Note: the PDK is modified. The flow below ran on IHP SG13G2 with a modified .lib file, in which the cells' delays, pin capacitances and power were randomly rescaled. The results are therefore not those of the original IHP SG13G2. The other PDK files (.lef, .gds, wire RC) are unchanged.

==> src/rtl/exec_sequencer.sv <==
// exec_sequencer: multi-cycle instruction sequencer. Each instruction is
// fetched, has its operands read, is executed and written back through a chain
// of request/acknowledge handshakes. After that the next pc is resolved as
// sequential, branch, jump or halt.
//
// Handshake contract, shared by the fetch, rd, alu and wb channels:
//   * A channel's *_req is registered. It rises in the first cycle of its wait
//     state and stays high for every cycle of that state.
//   * The sequencer takes a transfer on the rising edge where *_req and the
//     matching *_ack are both high. The req is low in the cycle after that,
//     unless the next state uses the same channel (WB0 -> WB1 keeps wb_req high
//     and flips wb_sel).
//   * An ack is ignored while its channel's req is low.
//   * While the sequencer waits, a counter tracks the cycles that have no ack.
//     If that counter would reach TIMEOUT, the sequencer stops in ERROR. An ack
//     on that same edge still wins over the timeout.
module exec_sequencer #(
  parameter int PC_W     = 8,
  parameter int WB_PORTS = 2,
  parameter int TIMEOUT  = 15
) (
  input  logic            clk,
  input  logic            reset,
  input  logic            start,
  input  logic [PC_W-1:0] start_pc,
  output logic            fetch_req,
  output logic [PC_W-1:0] fetch_pc,
  input  logic            fetch_ack,
  input  logic [31:0]     fetch_ins,
  output logic            rd_req,
  input  logic            rd_ack,
  output logic            alu_req,
  output logic [2:0]      alu_op,
  input  logic            alu_ack,
  output logic            wb_req,
  output logic            wb_sel,
  input  logic            wb_ack,
  output logic [PC_W-1:0] pc,
  output logic            busy,
  output logic            halted,
  output logic            error,
  output logic [15:0]     retired,
  output logic [3:0]      dbgState,
  output logic [31:0]     dbgIns
);

  typedef enum logic [3:0] {
    S_IDLE  = 4'd0,
    S_FETCH = 4'd1,
    S_READ  = 4'd2,
    S_EXEC  = 4'd3,
    S_WB0   = 4'd4,
    S_WB1   = 4'd5,
    S_NEXT  = 4'd6,
    S_HALT  = 4'd7,
    S_ERROR = 4'd8
  } state_t;

  state_t          state;
  state_t          stateNext;
  logic [31:0]     insReg;
  logic [7:0]      waitCnt;
  logic            ack;
  logic            waiting;
  logic            timeoutHit;
  logic            startOk;
  logic [PC_W-1:0] pcInc;
  logic [PC_W-1:0] pcNext;

  // Decoded fields of the captured instruction.
  logic [1:0] nxt;
  logic       brEn;
  logic [2:0] brOff;
  logic       jEn;
  logic [5:0] jTgt;

  assign nxt      = insReg[12:11];
  assign brEn     = insReg[10];
  assign brOff    = insReg[9:7];
  assign jEn      = insReg[6];
  assign jTgt     = insReg[5:0];
  assign alu_op   = insReg[31:29];
  assign fetch_pc = pc;
  assign dbgState = state;
  assign dbgIns   = insReg;

  // State register.
  always_ff @(posedge clk or posedge reset) begin
    if (reset) state <= S_IDLE;
    else       state <= stateNext;
  end

  // Next-state logic: select the ack of the current wait state and resolve the next pc.
  always_comb begin
    ack        = 1'b0;
    waiting    = 1'b0;
    stateNext  = state;
    timeoutHit = (waitCnt == 8'(TIMEOUT - 1));
    startOk    = start && (state == S_IDLE || state == S_HALT || state == S_ERROR);
    pcInc      = pc + PC_W'(1);
    pcNext     = pcInc;

    // Operands are zero-extended (or truncated) to PC_W and wrap naturally.
    case (nxt)
      2'b01:   pcNext = brEn ? pc + PC_W'(brOff) : pcInc;
      2'b10:   pcNext = jEn ? PC_W'(jTgt) : pcInc;
      2'b11:   pcNext = pc;
      default: pcNext = pcInc;
    endcase

    case (state)
      S_FETCH: begin waiting = 1'b1; ack = fetch_ack; end
      S_READ:  begin waiting = 1'b1; ack = rd_ack;    end
      S_EXEC:  begin waiting = 1'b1; ack = alu_ack;   end
      S_WB0,
      S_WB1:   begin waiting = 1'b1; ack = wb_ack;    end
      default: begin waiting = 1'b0; ack = 1'b0;      end
    endcase

    case (state)
      S_IDLE, S_HALT, S_ERROR: if (startOk) stateNext = S_FETCH;
      S_FETCH: stateNext = ack ? S_READ : (timeoutHit ? S_ERROR : S_FETCH);
      S_READ:  stateNext = ack ? S_EXEC : (timeoutHit ? S_ERROR : S_READ);
      S_EXEC:  stateNext = ack ? S_WB0  : (timeoutHit ? S_ERROR : S_EXEC);
      S_WB0: begin
        if (ack)             stateNext = (WB_PORTS == 2) ? S_WB1 : S_NEXT;
        else if (timeoutHit) stateNext = S_ERROR;
      end
      S_WB1:   stateNext = ack ? S_NEXT : (timeoutHit ? S_ERROR : S_WB1);
      S_NEXT:  stateNext = (nxt == 2'b11) ? S_HALT : S_FETCH;
      default: stateNext = S_IDLE;
    endcase
  end

  // Datapath: instruction capture, wait counter, pc and retired count.
  always_ff @(posedge clk or posedge reset) begin
    if (reset) begin
      insReg  <= '0;
      waitCnt <= '0;
      pc      <= '0;
      retired <= '0;
      error   <= 1'b0;
    end else begin
      if (state == S_FETCH && fetch_ack) insReg <= fetch_ins;

      // Any state change restarts the count, so each wait state starts at zero.
      if (stateNext != state)  waitCnt <= '0;
      else if (waiting && !ack) waitCnt <= waitCnt + 8'd1;

      if (startOk) begin
        pc      <= start_pc;
        retired <= '0;
      end else if (state == S_NEXT) begin
        pc <= pcNext;
        if (retired != 16'hFFFF) retired <= retired + 16'd1;
      end

      if (startOk)                  error <= 1'b0;
      else if (stateNext == S_ERROR) error <= 1'b1;
    end
  end

  // Registered handshake and status outputs, decoded from the state being entered.
  always_ff @(posedge clk or posedge reset) begin
    if (reset) begin
      fetch_req <= 1'b0;
      rd_req    <= 1'b0;
      alu_req   <= 1'b0;
      wb_req    <= 1'b0;
      wb_sel    <= 1'b0;
      busy      <= 1'b0;
      halted    <= 1'b0;
    end else begin
      fetch_req <= (stateNext == S_FETCH);
      rd_req    <= (stateNext == S_READ);
      alu_req   <= (stateNext == S_EXEC);
      wb_req    <= (stateNext == S_WB0) || (stateNext == S_WB1);
      wb_sel    <= (stateNext == S_WB1);
      busy      <= (stateNext == S_FETCH) || (stateNext == S_READ) ||
                   (stateNext == S_EXEC)  || (stateNext == S_WB0)  ||
                   (stateNext == S_WB1)   || (stateNext == S_NEXT);
      halted    <= (stateNext == S_HALT);
    end
  end

endmodule

==> config.mk <==
export PLATFORM = ihp-sg13g2
export DESIGN_NAME = exec_sequencer
export DESIGN_NICKNAME = d
export VERILOG_FILES = /design/src/rtl/exec_sequencer.sv
export SDC_FILE = /design/constraint.sdc
export NUM_CORES = 1
export LEC_CHECK = 0
export ABC_CLOCK_PERIOD_IN_PS = 2500
export BUFFER_PORTS_ARGS = -buffer_cell sg13g2_buf_2
export CAP_MARGIN = 20
export CORE_ASPECT_RATIO = 0.6
export CORE_MARGIN = 25
export CORE_UTILIZATION = 50
export DETAILED_ROUTE_END_ITERATION = 16
export LIB_FILES = /design/modified/sg13g2_stdcell_typ_1p20V_25C.lib
export PLACE_DENSITY = 0.74
export SYNTH_ARGS = -nofsm -noshare
export SYNTH_HDL_FRONTEND = slang
export SYNTH_SLANG_ARGS = --single-unit
==> constraint.sdc <==
create_clock -name clk -period 2.5 [get_ports clk]
set_input_delay 0.125 -clock clk [delete_from_list [all_inputs] [get_ports clk]]
set_output_delay 0.125 -clock clk [all_outputs]
set_load 0.05 [all_outputs]
==> ihp-sg13g2_excerpts/config.mk <==
# Excerpt of ihp-sg13g2/config.mk
# The design's config.mk overrides what is set with ?=.
export DONT_USE_CELLS += \
sg13g2_lgcp_1 \
sg13g2_sighold \
sg13g2_slgcp_1 \
sg13g2_dfrbp_2
export IO_PLACER_V ?= Metal2
export IO_PLACER_H ?= Metal3
export MIN_ROUTING_LAYER    ?= Metal2
export MAX_ROUTING_LAYER    ?= Metal5
==> ihp-sg13g2_excerpts/tech.lef <==
# Excerpt of ihp-sg13g2/lef/sg13g2_tech.lef
LAYER Metal2
  TYPE ROUTING ;
  DIRECTION VERTICAL ;
  PITCH 0.48 ;
  WIDTH 0.20 ;
END Metal2
LAYER Metal3
  TYPE ROUTING ;
  DIRECTION HORIZONTAL ;
  PITCH 0.42 ;
  WIDTH 0.20 ;
END Metal3
LAYER Metal4
  TYPE ROUTING ;
  DIRECTION VERTICAL ;
  PITCH 0.48 ;
  WIDTH 0.20 ;
END Metal4
LAYER Metal5
  TYPE ROUTING ;
  DIRECTION HORIZONTAL ;
  PITCH 0.42 ;
  WIDTH 0.20 ;
END Metal5
# Excerpt of ihp-sg13g2/lef/sg13g2_stdcell.lef
SITE CoreSite
  CLASS CORE ;
  SIZE 0.48 BY 3.78 ;
END CoreSite
==> ihp-sg13g2_excerpts/setRC.tcl <==
# Excerpt of ihp-sg13g2/setRC.tcl
# kohm/um and pF/um, for estimates until the routed wires are extracted.
set_layer_rc -layer Metal2 -resistance 2.53519E-03 -capacitance 1.69121E-04
set_layer_rc -layer Metal3 -resistance 1.54329E-03 -capacitance 1.82832E-04
set_layer_rc -layer Metal4 -resistance 6.31424E-04 -capacitance 1.66454E-04
set_layer_rc -layer Metal5 -resistance 6.84051E-04 -capacitance 8.57431E-05
set_wire_rc -signal -resistance 2.07259E-03 -capacitance 1.73072E-04
set_wire_rc -clock -resistance 2.48603E-03 -capacitance 1.44812E-04
==> ihp-sg13g2_excerpts/modified/cells.lib <==
/* modified .lib (not the original values) */
/* Excerpt of the modified library that the flow read. Cells: for some kinds of gate, the type with
   the most instances after synthesis (run 1). Some cells of the worst setup path after layout (run
   1) are included. Delay tables are given for some arcs of that path, cut to the rows and columns
   near its slews and loads. Where several tables fit an arc's edges, the slowest sets its delay;
   tables that set no delay on this path are left out. The other tables are samples, cut to their
   first index points. Everything else is left out. */
/* /design/modified/sg13g2_stdcell_typ_1p20V_25C.lib (modified) */
library (sg13g2_stdcell_typ_1p20V_25C) {
  delay_model : table_lookup;
  capacitive_load_unit (1,pf);
  leakage_power_unit : "1pW";
  time_unit : "1ns";
  voltage_unit : "1V";
  nom_voltage : 1.2;
  power_lut_template (POWER_7x7ds1) {
    variable_1 : input_transition_time;
    variable_2 : total_output_net_capacitance;
  }
  lu_table_template (TIMING_DELAY_7x7ds1) {
    variable_1 : input_net_transition;
    variable_2 : total_output_net_capacitance;
  }
  power_lut_template (passive_POWER_7x1ds1) {
    variable_1 : input_transition_time;
  }
  cell (sg13g2_a21oi_1) {
    area : 9.072;
    cell_leakage_power : 138.517;
    pin (Y) {
      direction : "output";
      function : "!((A1*A2)+B1)";
      max_capacitance : 0.3;
    }
    pin (A1) {
      direction : "input";
      capacitance : 0.0039181;
    }
    pin (A2) {
      direction : "input";
      capacitance : 0.00396434;
    }
    pin (B1) {
      direction : "input";
      capacitance : 0.00374178;
    }
  }
  cell (sg13g2_a221oi_1) {
    area : 14.5152;
    pin (Y) {
      direction : "output";
      function : "!((A1*A2)+(B1*B2)+C1)";
      max_capacitance : 0.3;
      timing () {
        related_pin : "B1";
        timing_sense : negative_unate;
        timing_type : combinational;
        when : "(A1 * !A2 * B2 * !C1)";
        cell_rise (TIMING_DELAY_7x7ds1) {
          index_1 ("0.174, 0.3294");
          index_2 ("0.001, 0.0234");
          values ( \
            "0.162824, 0.404705", \
            "0.195429, 0.462622" \
          );
        }
      }
    }
    pin (A1) {
      direction : "input";
      capacitance : 0.00385652;
    }
    pin (A2) {
      direction : "input";
      capacitance : 0.00390321;
    }
    pin (B1) {
      direction : "input";
      capacitance : 0.00380189;
    }
    pin (B2) {
      direction : "input";
      capacitance : 0.00392677;
    }
    pin (C1) {
      direction : "input";
      capacitance : 0.00371267;
    }
  }
  cell (sg13g2_and2_1) {
    area : 9.072;
    cell_leakage_power : 133.482;
    pin (X) {
      direction : "output";
      function : "(A*B)";
      max_capacitance : 0.3;
    }
    pin (A) {
      direction : "input";
      capacitance : 0.00246628;
    }
    pin (B) {
      direction : "input";
      capacitance : 0.00246004;
    }
  }
  cell (sg13g2_and3_1) {
    area : 12.7008;
    pin (X) {
      direction : "output";
      function : "(A*B*C)";
      max_capacitance : 0.3;
      timing () {
        related_pin : "C";
        timing_sense : positive_unate;
        timing_type : combinational;
        cell_rise (TIMING_DELAY_7x7ds1) {
          index_1 ("0.0186, 0.0966");
          index_2 ("0.001, 0.0234");
          values ( \
            "0.157538, 0.272836", \
            "0.20196, 0.318257" \
          );
        }
      }
    }
    pin (A) {
      direction : "input";
      capacitance : 0.00245965;
    }
    pin (B) {
      direction : "input";
      capacitance : 0.00243898;
    }
    pin (C) {
      direction : "input";
      capacitance : 0.00244681;
    }
  }
  cell (sg13g2_buf_1) {
    area : 7.2576;
    cell_leakage_power : 145.618;
    pin (X) {
      direction : "output";
      function : "A";
      max_capacitance : 0.3;
      timing () {
        related_pin : "A";
        timing_sense : positive_unate;
        timing_type : combinational;
        cell_fall (TIMING_DELAY_7x7ds1) {
          index_1 ("0.0966, 0.174, 0.3294");
          index_2 ("0.039, 0.0648");
          values ( \
            "0.185939, 0.246251", \
            "0.208448, 0.268921", \
            "0.24103, 0.301569" \
          );
        }
      }
    }
    pin (A) {
      direction : "input";
      capacitance : 0.00224076;
    }
  }
  cell (sg13g2_dfrbpq_1) {
    area : 48.9888;
    cell_leakage_power : 689.197;
    pin (Q) {
      direction : "output";
      function : "IQ";
      max_capacitance : 0.3;
      timing () {
        related_pin : "CLK";
        timing_sense : non_unate;
        timing_type : rising_edge;
        cell_fall (TIMING_DELAY_7x7ds1) {
          index_1 ("0.0186, 0.0966, 0.174");
          index_2 ("0.0234, 0.039");
          values ( \
            "0.217483, 0.25348", \
            "0.256727, 0.292867", \
            "0.282991, 0.319092" \
          );
        }
      }
    }
    pin (CLK) {
      direction : "input";
      capacitance : 0.00282507;
      internal_power () {
        rise_power (passive_POWER_7x1ds1) {
          index_1 ("0.0186, 0.0966");
          values ( \
            "0.0180063, 0.0173766" \
          );
        }
      }
    }
    pin (D) {
      direction : "input";
      capacitance : 0.00144801;
    }
    pin (RESET_B) {
      direction : "input";
      capacitance : 0.00518839;
    }
    ff (IQ,IQN) {
      clear : "RESET_B'";
      clocked_on : "CLK";
      next_state : "D";
    }
  }
  cell (sg13g2_inv_1) {
    area : 5.4432;
    cell_leakage_power : 86.3144;
    pin (Y) {
      direction : "output";
      function : "!(A)";
      max_capacitance : 0.3;
      timing () {
        related_pin : "A";
        timing_sense : negative_unate;
        timing_type : combinational;
        cell_rise (TIMING_DELAY_7x7ds1) {
          index_1 ("0.0186, 0.0966");
          index_2 ("0.001, 0.0234");
          values ( \
            "0.0289962, 0.119705", \
            "0.0561651, 0.179604" \
          );
        }
      }
    }
    pin (A) {
      direction : "input";
      capacitance : 0.00283878;
    }
  }
  cell (sg13g2_mux2_1) {
    area : 18.144;
    cell_leakage_power : 238.949;
    pin (X) {
      direction : "output";
      function : "(!S*A0)+(S*A1)";
      max_capacitance : 0.3;
      timing () {
        related_pin : "A0";
        timing_sense : positive_unate;
        timing_type : combinational;
        cell_rise (TIMING_DELAY_7x7ds1) {
          index_1 ("0.0186, 0.0966, 0.174");
          index_2 ("0.001, 0.0234, 0.039");
          values ( \
            "0.0715415, 0.135491, 0.175688", \
            "0.103701, 0.167952, 0.208236", \
            "0.125585, 0.190644, 0.231058" \
          );
        }
      }
      internal_power () {
        related_pin : "S";
        rise_power (POWER_7x7ds1) {
          index_1 ("0.0186, 0.0966");
          index_2 ("0.001, 0.0234, 0.039");
          values ( \
            "0.0174274, 0.0181582, 0.018211", \
            "0.017252, 0.0179457, 0.0180578" \
          );
        }
      }
    }
    pin (A0) {
      direction : "input";
      capacitance : 0.00319763;
    }
    pin (A1) {
      direction : "input";
      capacitance : 0.0033173;
    }
    pin (S) {
      direction : "input";
      capacitance : 0.00580786;
    }
  }
  cell (sg13g2_nand2_1) {
    area : 7.2576;
    cell_leakage_power : 72.3086;
    pin (Y) {
      direction : "output";
      function : "!(A*B)";
      max_capacitance : 0.3;
    }
    pin (A) {
      direction : "input";
      capacitance : 0.00357855;
    }
    pin (B) {
      direction : "input";
      capacitance : 0.00369287;
    }
  }
  cell (sg13g2_nand4_1) {
    area : 10.8864;
    pin (Y) {
      direction : "output";
      function : "!(A*B*C*D)";
      max_capacitance : 0.3;
      timing () {
        related_pin : "C";
        timing_sense : negative_unate;
        timing_type : combinational;
        cell_fall (TIMING_DELAY_7x7ds1) {
          index_1 ("0.0966, 0.174");
          index_2 ("0.001, 0.0234");
          values ( \
            "0.17718, 0.485202", \
            "0.207469, 0.529257" \
          );
        }
      }
    }
    pin (A) {
      direction : "input";
      capacitance : 0.00356008;
    }
    pin (B) {
      direction : "input";
      capacitance : 0.00373282;
    }
    pin (C) {
      direction : "input";
      capacitance : 0.00375605;
    }
    pin (D) {
      direction : "input";
      capacitance : 0.00371918;
    }
  }
  cell (sg13g2_nor2_1) {
    area : 7.2576;
    cell_leakage_power : 106.971;
    pin (Y) {
      direction : "output";
      function : "!(A+B)";
      max_capacitance : 0.3;
      timing () {
        related_pin : "A";
        timing_sense : negative_unate;
        timing_type : combinational;
        cell_rise (TIMING_DELAY_7x7ds1) {
          index_1 ("0.3294, 0.6408");
          index_2 ("0.001, 0.0234");
          values ( \
            "0.0951468, 0.281754", \
            "0.114305, 0.35828" \
          );
        }
      }
      internal_power () {
        related_pin : "B";
        rise_power (POWER_7x7ds1) {
          index_1 ("0.0186, 0.0966");
          index_2 ("0.001, 0.0234, 0.039");
          values ( \
            "0.00401495, 0.0047659, 0.00477041", \
            "0.00386501, 0.00431063, 0.00437447" \
          );
        }
      }
    }
    pin (A) {
      direction : "input";
      capacitance : 0.00374004;
    }
    pin (B) {
      direction : "input";
      capacitance : 0.00359044;
    }
  }
  cell (sg13g2_o21ai_1) {
    area : 9.072;
    cell_leakage_power : 112.71;
    pin (Y) {
      direction : "output";
      function : "!((A1+A2)*B1)";
      max_capacitance : 0.3;
      timing () {
        related_pin : "A1";
        timing_sense : negative_unate;
        timing_type : combinational;
        cell_rise (TIMING_DELAY_7x7ds1) {
          index_1 ("0.0966, 0.174, 0.3294");
          index_2 ("0.001, 0.0234");
          values ( \
            "0.110604, 0.296997", \
            "0.132105, 0.329167", \
            "0.162609, 0.388044" \
          );
        }
      }
    }
    pin (A1) {
      direction : "input";
      capacitance : 0.00468645;
    }
    pin (A2) {
      direction : "input";
      capacitance : 0.00464343;
    }
    pin (B1) {
      direction : "input";
      capacitance : 0.00446139;
    }
  }
  cell (sg13g2_or2_1) {
    area : 9.072;
    cell_leakage_power : 81.5754;
    pin (X) {
      direction : "output";
      function : "(A+B)";
      max_capacitance : 0.3;
      timing () {
        related_pin : "A";
        timing_sense : positive_unate;
        timing_type : combinational;
        cell_rise (TIMING_DELAY_7x7ds1) {
          index_1 ("0.0186, 0.0966");
          index_2 ("0.001, 0.0234");
          values ( \
            "0.0958234, 0.20798", \
            "0.159002, 0.272048" \
          );
        }
      }
    }
    pin (A) {
      direction : "input";
      capacitance : 0.00306125;
    }
    pin (B) {
      direction : "input";
      capacitance : 0.00284843;
    }
  }
  cell (sg13g2_xor2_1) {
    area : 14.5152;
    cell_leakage_power : 182.969;
    pin (X) {
      direction : "output";
      function : "(A^B)";
      max_capacitance : 0.3;
      timing () {
        related_pin : "A";
        timing_sense : non_unate;
        timing_type : combinational;
        cell_rise (TIMING_DELAY_7x7ds1) {
          index_1 ("0.0186, 0.0966");
          index_2 ("0.001, 0.0234");
          values ( \
            "0.0763441, 0.247867", \
            "0.113541, 0.290897" \
          );
        }
      }
    }
    pin (A) {
      direction : "input";
      capacitance : 0.00769866;
    }
    pin (B) {
      direction : "input";
      capacitance : 0.00688172;
    }
  }
}
Results with the modified .lib:
## Cells and area after synthesis (run 1), for the excerpt's cell types

Instances and area:

| cell | count | area of all instances (µm²) |
|---|---|---|
| dfrbpq_1 | 76 | 3723.1 |
| nor2_1 | 41 | 297.6 |
| buf_1 | 38 | 275.8 |
| mux2_1 | 34 | 616.9 |
| nand2_1 | 25 | 181.4 |
| a21oi_1 | 21 | 190.5 |
| inv_1 | 18 | 98.0 |
| a221oi_1 | 16 | 232.2 |
| o21ai_1 | 15 | 136.1 |
| xor2_1 | 14 | 203.2 |
| and2_1 | 12 | 108.9 |
| or2_1 | 10 | 90.7 |
| nand4_1 | 7 | 76.2 |
| and3_1 | 4 | 50.8 |
| types not in the excerpt (18) | 102 | 1206.3 |
| all cells | 433 | 7487.8 |

## Slew, load and delay along the final worst setup path (run 1)

Extracted parasitics: loads include the wires, and delays are computed at the effective capacitance, not at the whole load.

- Kind: register to register
- Launch clock arrival: 0.3034 ns

Arc by arc:

| cell | arc | transitions | input wire delay (ns) | slew at the input (ns) | fanout | output load (pF) | arc delay (ns) |
|---|---|---|---|---|---|---|---|
| dfrbpq_1 | CLK to Q | rise to fall | 0.0000 | 0.0288 | 7 | 0.0291 | 0.2356 |
| buf_1 | A to X | fall to fall | 0.0002 | 0.0985 | 8 | 0.0425 | 0.1943 |
| o21ai_1 | A1 to Y | fall to rise | 0.0004 | 0.1433 | 1 | 0.0036 | 0.1457 |
| and3_1 | C to X | rise to rise | 0.0000 | 0.0948 | 4 | 0.0227 | 0.3134 |
| nand4_1 | C to Y | rise to fall | 0.0003 | 0.1641 | 2 | 0.0097 | 0.3274 |
| a221oi_1 | B1 to Y | fall to rise | 0.0000 | 0.2583 | 1 | 0.0096 | 0.2789 |
| o21ai_1 | B1 to Y | rise to fall | 0.0002 | 0.2178 | 8 | 0.0456 | 0.3648 |
| nor2_1 | A to Y | fall to rise | 0.0010 | 0.3307 | 1 | 0.0049 | 0.1278 |

- Arrival: 2.2935 ns
- Data required time: 2.6653 ns
- Setup slack: 0.3718 ns

Results with the modified .lib:
==> run_results.csv, run 1 <==
group,metric,value,unit
run_status,outcome,"finished, violations left",
run_status,violations,"fanout limit",
drt,firstDrtPassIters,4,
drt,wl_metal4,527,um
logic_synthesis,ys_warn_count,1,
global_routing,grt_remaining_overflow,0,
sta,slew_headroom,78.6,%
placed_design,dp_hpwl,14.3,mm
clock_network,cts_max_path_buffers,2,
clock_network,root_buffer,"buf_8",
logic_synthesis,yosysUniqueCellTypes,32,
drt,via_count,3653,
logic_synthesis,synth_area_per_cell,17.3,sq um
logic_synthesis,ys_seq_area_share,49.7,%
clock_network,cts_num_sinks,76,
sta,finalSetupTns,0,ns
placed_design,dpl_cell_area,8510,sq um
drt,drc,0,
clock_network,postCtsSetupRepairBufs,0,
drt,wl_per_cell,30.5,um
sta,slew_violations,0,
floorplan,io_pins,126,
setup_path,start_kind,"register",
logic_synthesis,muxShareOfSynthArea,8.24,%
global_routing,grt_pass1_wl,27.4,mm
run,drv_cap,0,
sta,hold_viol_final,0,
clock_network,clkSlewWorstSetupHoldPaths,0.03,ns
floorplan,die-area,30100,sq um
drt,routed_wl,18.5,mm
logic_synthesis,synthXorXnorAreaFrac,5.04,%
global_routing,grt_pass1_vias,3837,
final_layout,area_growth,30.7,%
final_layout,fin_util,68.5,%
placed_design,port_buffers,125,
sta,timing.fmax,0.470,GHz
floorplan,core,14300,sq um
logic_synthesis,synth.cell_area,7490,sq um
logic_synthesis,synth_comb_area_leader,"simple AND/OR/NAND/NOR gates",
global_routing,grtUsageTotal,8.06,%
final_layout,fin_cells,607,
setup_path,worstPathMaxFanout,8,
drt,via_per_inst,6.02,
clock_network,tritoncts,"done",
pwr,vdd_drop_max,9.78,mV
final_layout,nNetsFinal,652,
floorplan,die_h,145,um
sta,finClkSkew,0.00418,ns
logic_synthesis,synth_nets,480,
floorplan,die_x,208,um
sta,post-route-period-util,85.1,%
logic_synthesis,synth_simple_gate_area_share,20.9,%
global_routing,grt_max_degree,17,
sta,worst_pin_slew,0.536,ns
clock_network,cts_resized,0,
global_routing,antenna_found_initial,0,
setup_path,worstPathArrival,2.29,ns
logic_synthesis,syn_inst,433,
pwr,leakagePower,0.386,uW
placed_design,pre_cts_ws,0.446,ns
placed_design,globalplace.congestion,0.579,
pwr,power_density,929,nW/um^2
sta,drv_fanout,1,
hold_path,hp-class,"input port to register",
floorplan,start_util,52.4,%
setup_path,cp-end-kind,"register",
sta,rsz0062_at_grt,"false",
setup_path,cp.required,2.67,ns
floorplan,row_count,24,
logic_synthesis,ys_ff_latch,76,
final_layout,final_area,9790,sq um
floorplan,taps,0,
clock_network,cts_htree_levels,4,
drt,dr_wl_metal3,8.97,mm
drt,routedLengthmetal2,9.03,mm
sta,finalSetupViolCount,0,
final_layout,final_common_cell,"buf_2",
clock_network,clock_latency,0.31,ns
placed_design,placedCellCount,555,
logic_synthesis,synth_compound_area_share,9.01,%
setup_path,crit_type,"register to register",
final_layout,drive_gt1_share,24.1,%
final_layout,antenna_cells,0,
drt,ant_nets,0,
sta,period_needed,2.13,ns
drt,drt_iter0_drc,314,
final_layout,layout_common_cells,"126 x buf_2, 76 x dfrbpq_1, 43 x buf_1, 41 x nor2_1, 34 x mux2_1",
clock_network,numCtsBuffers,17,
sta,fin_ws,0.372,ns
-- where the power goes --
| group | switching [uW] | internal (uW) | total, uW |
|---|---|---|---|
| Combinational | 1680 | 1420 | 3100 |
| Sequential | 276 | 3620 | 3890 |
| Clock | 401 | 1700 | 2100 |
-- per-stage QoR --
stage,total power (uW),hold slack (ns)
final,9090,0.0251
after global placement,6890,0.310
after CTS,9090,0.000170
after detailed placement,6940,0.312
after global routing,9380,0.00513
after floorplan,6170,0.250
-- sequential cells by signal (all words and copies together), names as in the netlist --
signal / flops
dbgIns: 32
retired: 16
fetch_pc: 8
waitCnt: 8
dbgState: 4
alu_req: 1
busy: 1
error: 1
fetch_req: 1
halted: 1
rd_req: 1
wb_req: 1
wb_sel: 1
-- Yosys cell counts, drive strengths merged --
| master | n | area, sq um |
|---|---|---|
| a21o | 4 | 50.8 |
| a21oi | 21 | 191 |
| a221oi | 16 | 232 |
| a22oi | 6 | 65.1 |
| and2 | 12 | 109 |
| and3 | 5 | 63.5 |
| and4 | 5 | 72.6 |
| buf | 47 | 435 |
| dfrbpq | 76 | 3720 |
| inv | 18 | 98.0 |
| mux2 | 34 | 617 |
| nand2 | 25 | 181 |
| nand2b | 5 | 45.4 |
| nand3 | 15 | 136 |
| nand3b | 7 | 88.9 |
| nand4 | 7 | 76.2 |
| nor2 | 41 | 298 |
| nor2b | 14 | 127 |
| nor3 | 12 | 116 |
| nor4 | 6 | 76.2 |
| o21ai | 15 | 136 |
| or2 | 10 | 90.7 |
| or3 | 3 | 38.1 |
| or4 | 3 | 43.5 |
| xnor2 | 12 | 174 |
| xor2 | 14 | 203 |
-- worst max-delay path, stage by stage, from the launching register on --
cell and delay, ns:
dfrbpq_1 0.24, buf_1 0.19, o21ai_1 0.15, and3_1 0.31
nand4_1 0.33, a221oi_1 0.28, o21ai_1 0.36, nor2_1 0.13
-- layer usage --
metal	GRT usage [%]	up-vias	part of all wire (%)
Metal4	0.100	2	2.8
Metal2	18.1	1663	49
Metal1	-	1896	-
Metal3	14.4	92	48
Metal5	0	-	0.065
-- final cells by class --
| type | instances | area, sq um |
|---|---|---|
| fill | 669 | 4500 |
| sequential | 76 | 3720 |
| multi-input combinational | 292 | 3230 |
| timing repair buffer | 200 | 1960 |
| clock buffer | 17 | 749 |
| inverter | 18 | 98.0 |
| clock inverter | 4 | 21.8 |
-- final timing paths --
path	slack (ns)	end	depth (start not counted)	start
worst max-delay path	0.37	waitCnt[2]	7	dbgState[1]
worst min-delay path	0.03	dbgIns[1]	2	fetch_ins[1]
worst max register to register	0.37	waitCnt[2]	7	dbgState[1]
worst min register to register	0.32	dbgIns[21]	1	dbgIns[21]
max in group asynchronous	1.54	busy	5	reset
min in group asynchronous	0.27	dbgIns[26]	2	reset
-- what timing repair did --
action,CTS,global route
setup endpoints to repair,0,0
hold endpoints to repair,23,8
hold buffers,23,8
-- cells by family (layout without fill, tap and decap cells) --
| kind of cell | Yosys count | in the layout |
|---|---|---|
| multiplexers | 34 | 34 |
| flip-flops | 76 | 76 |
| AND/OR/NAND/NOR | 170 | 170 |
| buffers and inverters | 65 | 239 |
| XOR/XNOR | 26 | 26 |
| AO/OA/AOI/OAI | 62 | 62 |
(Power assumes the default switching activity.)
==> run 2, diff against run 1 <==
--- a/config.mk
+++ b/config.mk
@@ -8,12 +8,14 @@
 export ABC_CLOCK_PERIOD_IN_PS = 2500
 export BUFFER_PORTS_ARGS = -buffer_cell sg13g2_buf_2
 export CAP_MARGIN = 20
+export CELL_PAD_IN_SITES_DETAIL_PLACEMENT = 0
+export CELL_PAD_IN_SITES_GLOBAL_PLACEMENT = 1
 export CORE_ASPECT_RATIO = 0.6
 export CORE_MARGIN = 25
-export CORE_UTILIZATION = 50
+export CORE_UTILIZATION = 42
 export DETAILED_ROUTE_END_ITERATION = 16
 export LIB_FILES = /design/modified/sg13g2_stdcell_typ_1p20V_25C.lib
-export PLACE_DENSITY = 0.74
+export PLACE_DENSITY = 0.79
 export SYNTH_ARGS = -nofsm -noshare
 export SYNTH_HDL_FRONTEND = slang
 export SYNTH_SLANG_ARGS = --single-unit
Results with the modified .lib:
==> run 2 against run 1 <==
Effect of this change:
- the run still ends with fanout limit unresolved
- die area is 13% higher
- wire length is 3.1% lower
- sequential cell count stayed put
- utilization is 11 points lower
- hold slack worse by 0.0098 ns
- design area is 0.19% lower
- non-clock buffer count is 3 lower
- total power is 0.18% lower
- global-route usage is 1.0 points lower
- first-iteration DRC count is 31% lower
- critical path type unchanged
- critical endpoint is now fetch_pc[0]
- largest power group unchanged
==> run_results.csv, run 2 (same netlist as run 1, synthesis figures left out) <==
group,metric,value,unit
final_layout,drive_gt1_share,24.5,%
drt,drt_iter0_drc,216,
final_layout,layout_common_cells,"128 x buf_2, 76 x dfrbpq_1, 41 x nor2_1, 38 x buf_1, 34 x mux2_1",
clock_network,tritoncts,"done",
sta,finalSetupTns,0,ns
global_routing,grt_pass1_wl,26.9,mm
clock_network,cts_num_sinks,76,
floorplan,die-area,34100,sq um
sta,slew_headroom,78.3,%
sta,hold_viol_final,0,
global_routing,grt_remaining_overflow,0,
hold_path,holdPathEnd,"dbgIns[13]",
setup_path,reg2reg_from,"dbgState[2]",
pwr,vdd_drop_max,8.70,mV
clock_network,clock_latency,0.31,ns
pwr,power_density,929,nW/um^2
drt,via_count,3570,
run_status,outcome,"finished, violations left",
run,drv_cap,0,
setup_path,worstPathArrival,2.28,ns
drt,routed_wl,18.0,mm
final_layout,nNetsFinal,649,
final_layout,largest_reg_flops,32,
setup_path,worstPathMaxFanout,8,
setup_path,crit_family,"compound AO/OA/AOI/OAI gates",
hold_path,hold_depth,2,
clock_network,clkSlewWorstSetupHoldPaths,0.03,ns
hold_path,hold_start,"fetch_ins[13]",
hold_path,hp-class,"input port to register",
clock_network,postCtsSetupRepairBufs,0,
floorplan,taps,0,
clock_network,cts_max_path_buffers,2,
sta,finClkSkew,0.00615,ns
clock_network,holdBufCountCts,26,
sta,hold-worst-slack,0.0154,ns
sta,rsz0062_at_grt,"false",
run_status,violations,"fanout limit",
final_layout,area_growth,30.4,%
setup_path,timing.rr.end,"fetch_pc[0]",
drt,via_per_inst,5.91,
sta,drv_fanout,1,
drt,firstDrtPassIters,4,
drt,wl_per_cell,29.7,um
floorplan,start_util,44.3,%
placed_design,port_buffers,125,
global_routing,antenna_found_initial,0,
floorplan,io_pins,126,
sta,timing.fmax,0.477,GHz
floorplan,die_h,153,um
placed_design,dp_hpwl,14.2,mm
setup_path,crit_type,"register to register",
setup_path,cp.required,2.69,ns
sta,slew_violations,0,
global_routing,grtUsageTotal,7.05,%
final_layout,antenna_cells,0,
clock_network,cts_htree_levels,4,
clock_network,numCtsBuffers,17,
floorplan,row_count,26,
setup_path,start_kind,"register",
setup_path,crit_buf_inv,3,
pwr,leakagePower,0.541,uW
sta,finalSetupViolCount,0,
setup_path,crit_chain,"buf_2, nor2b_1, nand2_1, a21o_1, buf_1, buf_1, o21ai_1, o21ai_1, mux2_1",
setup_path,critical_path.max_stage_delay,0.31,ns
sta,period_needed,2.10,ns
placed_design,globalplace.congestion,0.590,
setup_path,slowest_stage,"a21o_1",
final_layout,final_common_cell,"buf_2",
setup_path,worst_r2r_path_depth,9,
clock_network,cts_resized,0,
setup_path,cp-end-kind,"register",
drt,ant_nets,0,
sta,worst_pin_slew,0.543,ns
floorplan,core,16900,sq um
sta,post-route-period-util,83.9,%
floorplan,die_x,222,um
global_routing,grt_max_degree,17,
drt,drc,0,
global_routing,grt_pass1_vias,3841,
clock_network,root_buffer,"buf_8",
setup_path,r2r_slack,0.40,ns
==> run 2: power breakdown <==
part	total (uW)	switching, uW	internal (uW)
combinational	3060	1640	1420
clock	2110	405	1700
sequential	3900	288	3620
==> run 2: area by class of cell <==
class,count,area [sq um]
Fill cell,886,7120
Sequential cell,76,3720
Multi-Input combinational cell,292,3230
Timing Repair Buffer,197,1940
Clock buffer,17,749
Inverter,18,98.0
Clock inverter,4,21.8
==> run 2: worst max-delay path by stage <==
stage / startpoint / endpoint / slack, ns / depth (start not counted)
global route: dbgState[2] / waitCnt[3] / 0.22 / 7
CTS: dbgState[1] / retired[6] / 0.43 / 6
detailed placement: dbgState[2] / retired[6] / 0.44 / 6
finish: dbgState[2] / fetch_pc[0] / 0.40 / 9
floorplan: reset / alu_req / 0.26 / 1
global placement: dbgState[2] / fetch_pc[0] / 0.44 / 9
==> run 2: layer usage <==
| metal | vias to the layer above | wire (um) | track usage, % |
|---|---|---|---|
| Metal1 | 1878 | - | - |
| Metal2 | 1652 | 8500 | 15.0 |
| Metal3 | 40 | 9280 | 13.3 |
| Metal4 | 0 | 174 | 0.0383 |
| Metal5 | - | 0 | 0 |
==> run 2: metrics by stage <==
stage | setup slack (ns) | std cells | instance area (sq um) | power (uW) | utilization [%]
after detailed placement | 0.443 | 552 | 8490 | 6940 | 50.3
after floorplan | 0.264 | 433 | 7490 | 6170 | -
after global routing | 0.225 | 604 | 9770 | 9370 | 57.8
after CTS | 0.428 | 599 | 9690 | 9090 | 57.3
final | 0.402 | 604 | 9770 | 9070 | 57.8
after global placement | 0.445 | 552 | 8490 | 6930 | 50.3
==> run 3, diff against run 2 <==
==> config.mk (replaced) <==
export PLATFORM = ihp-sg13g2
export DESIGN_NAME = exec_sequencer
export DESIGN_NICKNAME = d
export VERILOG_FILES = /design/src/rtl/exec_sequencer.sv
export SDC_FILE = /design/constraint.sdc
export NUM_CORES = 1
export LEC_CHECK = 0
export ABC_CLOCK_PERIOD_IN_PS = 1800
export BUFFER_PORTS_ARGS = -buffer_cell sg13g2_buf_2
export CAP_MARGIN = 20
export CELL_PAD_IN_SITES_DETAIL_PLACEMENT = 0
export CELL_PAD_IN_SITES_GLOBAL_PLACEMENT = 1
export CORE_ASPECT_RATIO = 0.6
export CORE_MARGIN = 25
export CORE_UTILIZATION = 38
export DETAILED_ROUTE_END_ITERATION = 16
export LIB_FILES = /design/modified/sg13g2_stdcell_typ_1p20V_25C.lib
export PLACE_DENSITY = 0.75
export SYNTH_ARGS = -nofsm -noshare
export SYNTH_HDL_FRONTEND = slang
export SYNTH_SLANG_ARGS = --single-unit
==> constraint.sdc (replaced) <==
create_clock -name clk -period 1.8 [get_ports clk]
set_input_delay 0.09 -clock clk [delete_from_list [all_inputs] [get_ports clk]]
set_output_delay 0.09 -clock clk [all_outputs]
set_load 0.05 [all_outputs]
Results with the modified .lib:
==> run 3 against run 2 <==
Effect of this change:
- the run ends with fanout limit, setup timing unresolved
- highest routed layer unchanged
- setup slack got worse by 0.51 ns
- largest cell class unchanged
- utilization shrank 2.3 points
- critical path type unchanged
- die area grew 7.6%
- critical path depth is 2 lower
- via count increased by 8.9%
- global-route usage is 0.11 points lower
==> run_results.csv, run 3 (same netlist as run 1, synthesis figures left out) <==
group,metric,value,unit
run_status,outcome,"finished, violations left",
run_status,violations,"fanout limit, setup timing",
floorplan,io_pins,126,
hold_path,hp-class,"input port to register",
final_layout,final_common_cell,"buf_2",
placed_design,port_buffers,125,
setup_path,crit_family,"simple AND/OR/NAND/NOR gates",
sta,worst_pin_slew,0.358,ns
setup_path,slowest_stage,"or4_1",
pwr,combPwrFrac,36.4,%
sta,slew_violations,0,
run,drv_cap,0,
sta,finalSetupTns,-0.110,ns
global_routing,grtUsageTotal,6.94,%
setup_path,reg2reg_from,"waitCnt[2]",
sta,rsz0062_at_grt,"true",
setup_path,start_kind,"register",
hold_path,hold_start,"start_pc[2]",
drt,drt_iter0_drc,224,
placed_design,pre_cts_ws,-0.0256,ns
global_routing,grt_max_degree,17,
floorplan,core,19100,sq um
setup_path,critical_path.max_stage_delay,0.45,ns
placed_design,placedCellCount,598,
drt,drc,0,
pwr,vdd_drop_max,11.4,mV
clock_network,clock_latency,0.31,ns
final_layout,largest_reg_flops,32,
final_layout,drive_gt1_share,29.3,%
drt,routed_wl,19.3,mm
clock_network,cts_max_path_buffers,2,
placed_design,dp_hpwl,15.0,mm
pwr,power.switching,3380,uW
drt,routedLengthmetal2,9.96,mm
pwr,swShare,25.5,%
final_layout,fin_util,55.5,%
global_routing,grt_pass1_vias,4212,
setup_path,crit_path_start,"waitCnt[2]",
setup_path,crit_type,"register to register",
setup_path,crit_path_frequent_cell,"nand3_1",
clock_network,cts_htree_levels,4,
sta,drv_fanout,1,
setup_path,crit_chain,"nand3_1, or4_1, nand3b_1, nand3_1, buf_2, a21oi_2, or3_1",
global_routing,grt_remaining_overflow,0,
drt,firstDrtPassIters,4,
clock_network,root_buffer,"buf_8",
sta,hold-worst-slack,0.0416,ns
drt,via_per_inst,5.72,
drt,dr_wl_metal3,9.00,mm
placed_design,globalplace.congestion,0.546,
final_layout,fin_cells,679,
drt,ant_nets,0,
final_layout,antenna_cells,0,
clock_network,numCtsBuffers,17,
sta,period_needed,1.91,ns
floorplan,start_util,39.2,%
setup_path,worstPathArrival,2.08,ns
setup_path,crit_buf_inv,1,
setup_path,cp.required,1.98,ns
sta,finalSetupViolCount,2,
sta,timing.fmax,0.525,GHz
floorplan,die_h,159,um
setup_path,worstPathMaxFanout,4,
floorplan,die_x,231,um
sta,slew_headroom,85.7,%
drt,via_count,3886,
drt,topRoutingLayerUsed,"Metal4",
drt,wl_per_cell,28.4,um
sta,fin_ws,-0.106,ns
pwr,power_density,1250,nW/um^2
floorplan,row_count,28,
final_layout,layout_common_cells,"138 x buf_2, 87 x buf_1, 66 x dfrbpq_1, 39 x dlygate4sd3_1, 34 x mux2_1",
pwr,power_frac_seq,40.5,%
pwr,leakagePower,0.638,uW
final_layout,area_growth,41.6,%
pwr,power.internal,9880,uW
sta,finClkSkew,0.00533,ns
floorplan,taps,0,
clock_network,tritoncts,"done",
final_layout,nNetsFinal,714,
sta,post-route-period-util,106,%
sta,hold_viol_final,0,
pwr,power.clock.fraction,23.1,%
drt,wl_metal4,334,um
global_routing,grt_pass1_wl,29.5,mm
clock_network,clkSlewWorstSetupHoldPaths,0.03,ns
floorplan,die-area,36700,sq um
global_routing,antenna_found_initial,0,
clock_network,cts_num_sinks,76,
setup_path,cp-end-kind,"register",
## run 3: changes by cell type in the layout (fill, tap and decap cells not counted), sizes merged
cell,before,now
buf,183,250
dlygate4sd3,31,39
## run 3: tightest hold or removal path: stages
cell,delay [ns]
buf_2,0.06
a22oi_1,0.07
o21ai_1,0.06
## run 3: per-stage QoR
stage,area [sq um],power [uW]
6_report,10600,13300
5_1_grt,10600,13700
4_1_cts,10400,13100
3_5_place_dp,8940,9950
3_3_place_gp,8940,9910
2_1_floorplan,7520,8600
## run 3: layer usage
layer	global-route usage [%]	vias to the layer above
Metal1	-	2029
Metal2	16.0	1808
Metal3	12.0	49
Metal4	0.211	0
Metal5	0	-
## run 3: timing repair
action	CTS	global route
hold endpoints to repair	39	0
pin swaps	4	23
gates resized for setup	1	32
endpoints found under the setup margin	8	20
hold buffers	39	0
setup buffers	1	11
## run 3: cell type report
| cell class | count | area, sq um |
|---|---|---|
| fillers | 1042 | 8500 |
| flip-flops and latches | 76 | 3740 |
| multi-input cells | 292 | 3310 |
| repair buffers | 262 | 2610 |
| clock buffers | 27 | 822 |
| inverters | 18 | 102 |
| clock inverters | 4 | 21.8 |
## run 3: worst paths after layout
kind	cells past startpoint	slack [ns]	endpoint
max	7	-0.11	busy
min	3	0.04	fetch_pc[2]
max reg2reg	7	-0.11	busy
min reg2reg	1	0.32	dbgIns[26]
max in group asynchronous	4	1.15	dbgIns[26]
min in group asynchronous	2	0.09	waitCnt[1]
## run 3: power groups by stage
stage / Combinational [uW] / Sequential [uW] / Clock, uW
global route: 5090 / 5440 / 3180
finish: 4830 / 5380 / 3060
detailed placement: 4540 / 5410 / 0
CTS: 4650 / 5380 / 3100
global placement: 4520 / 5390 / 0
floorplan: 2440 / 6160 / 0
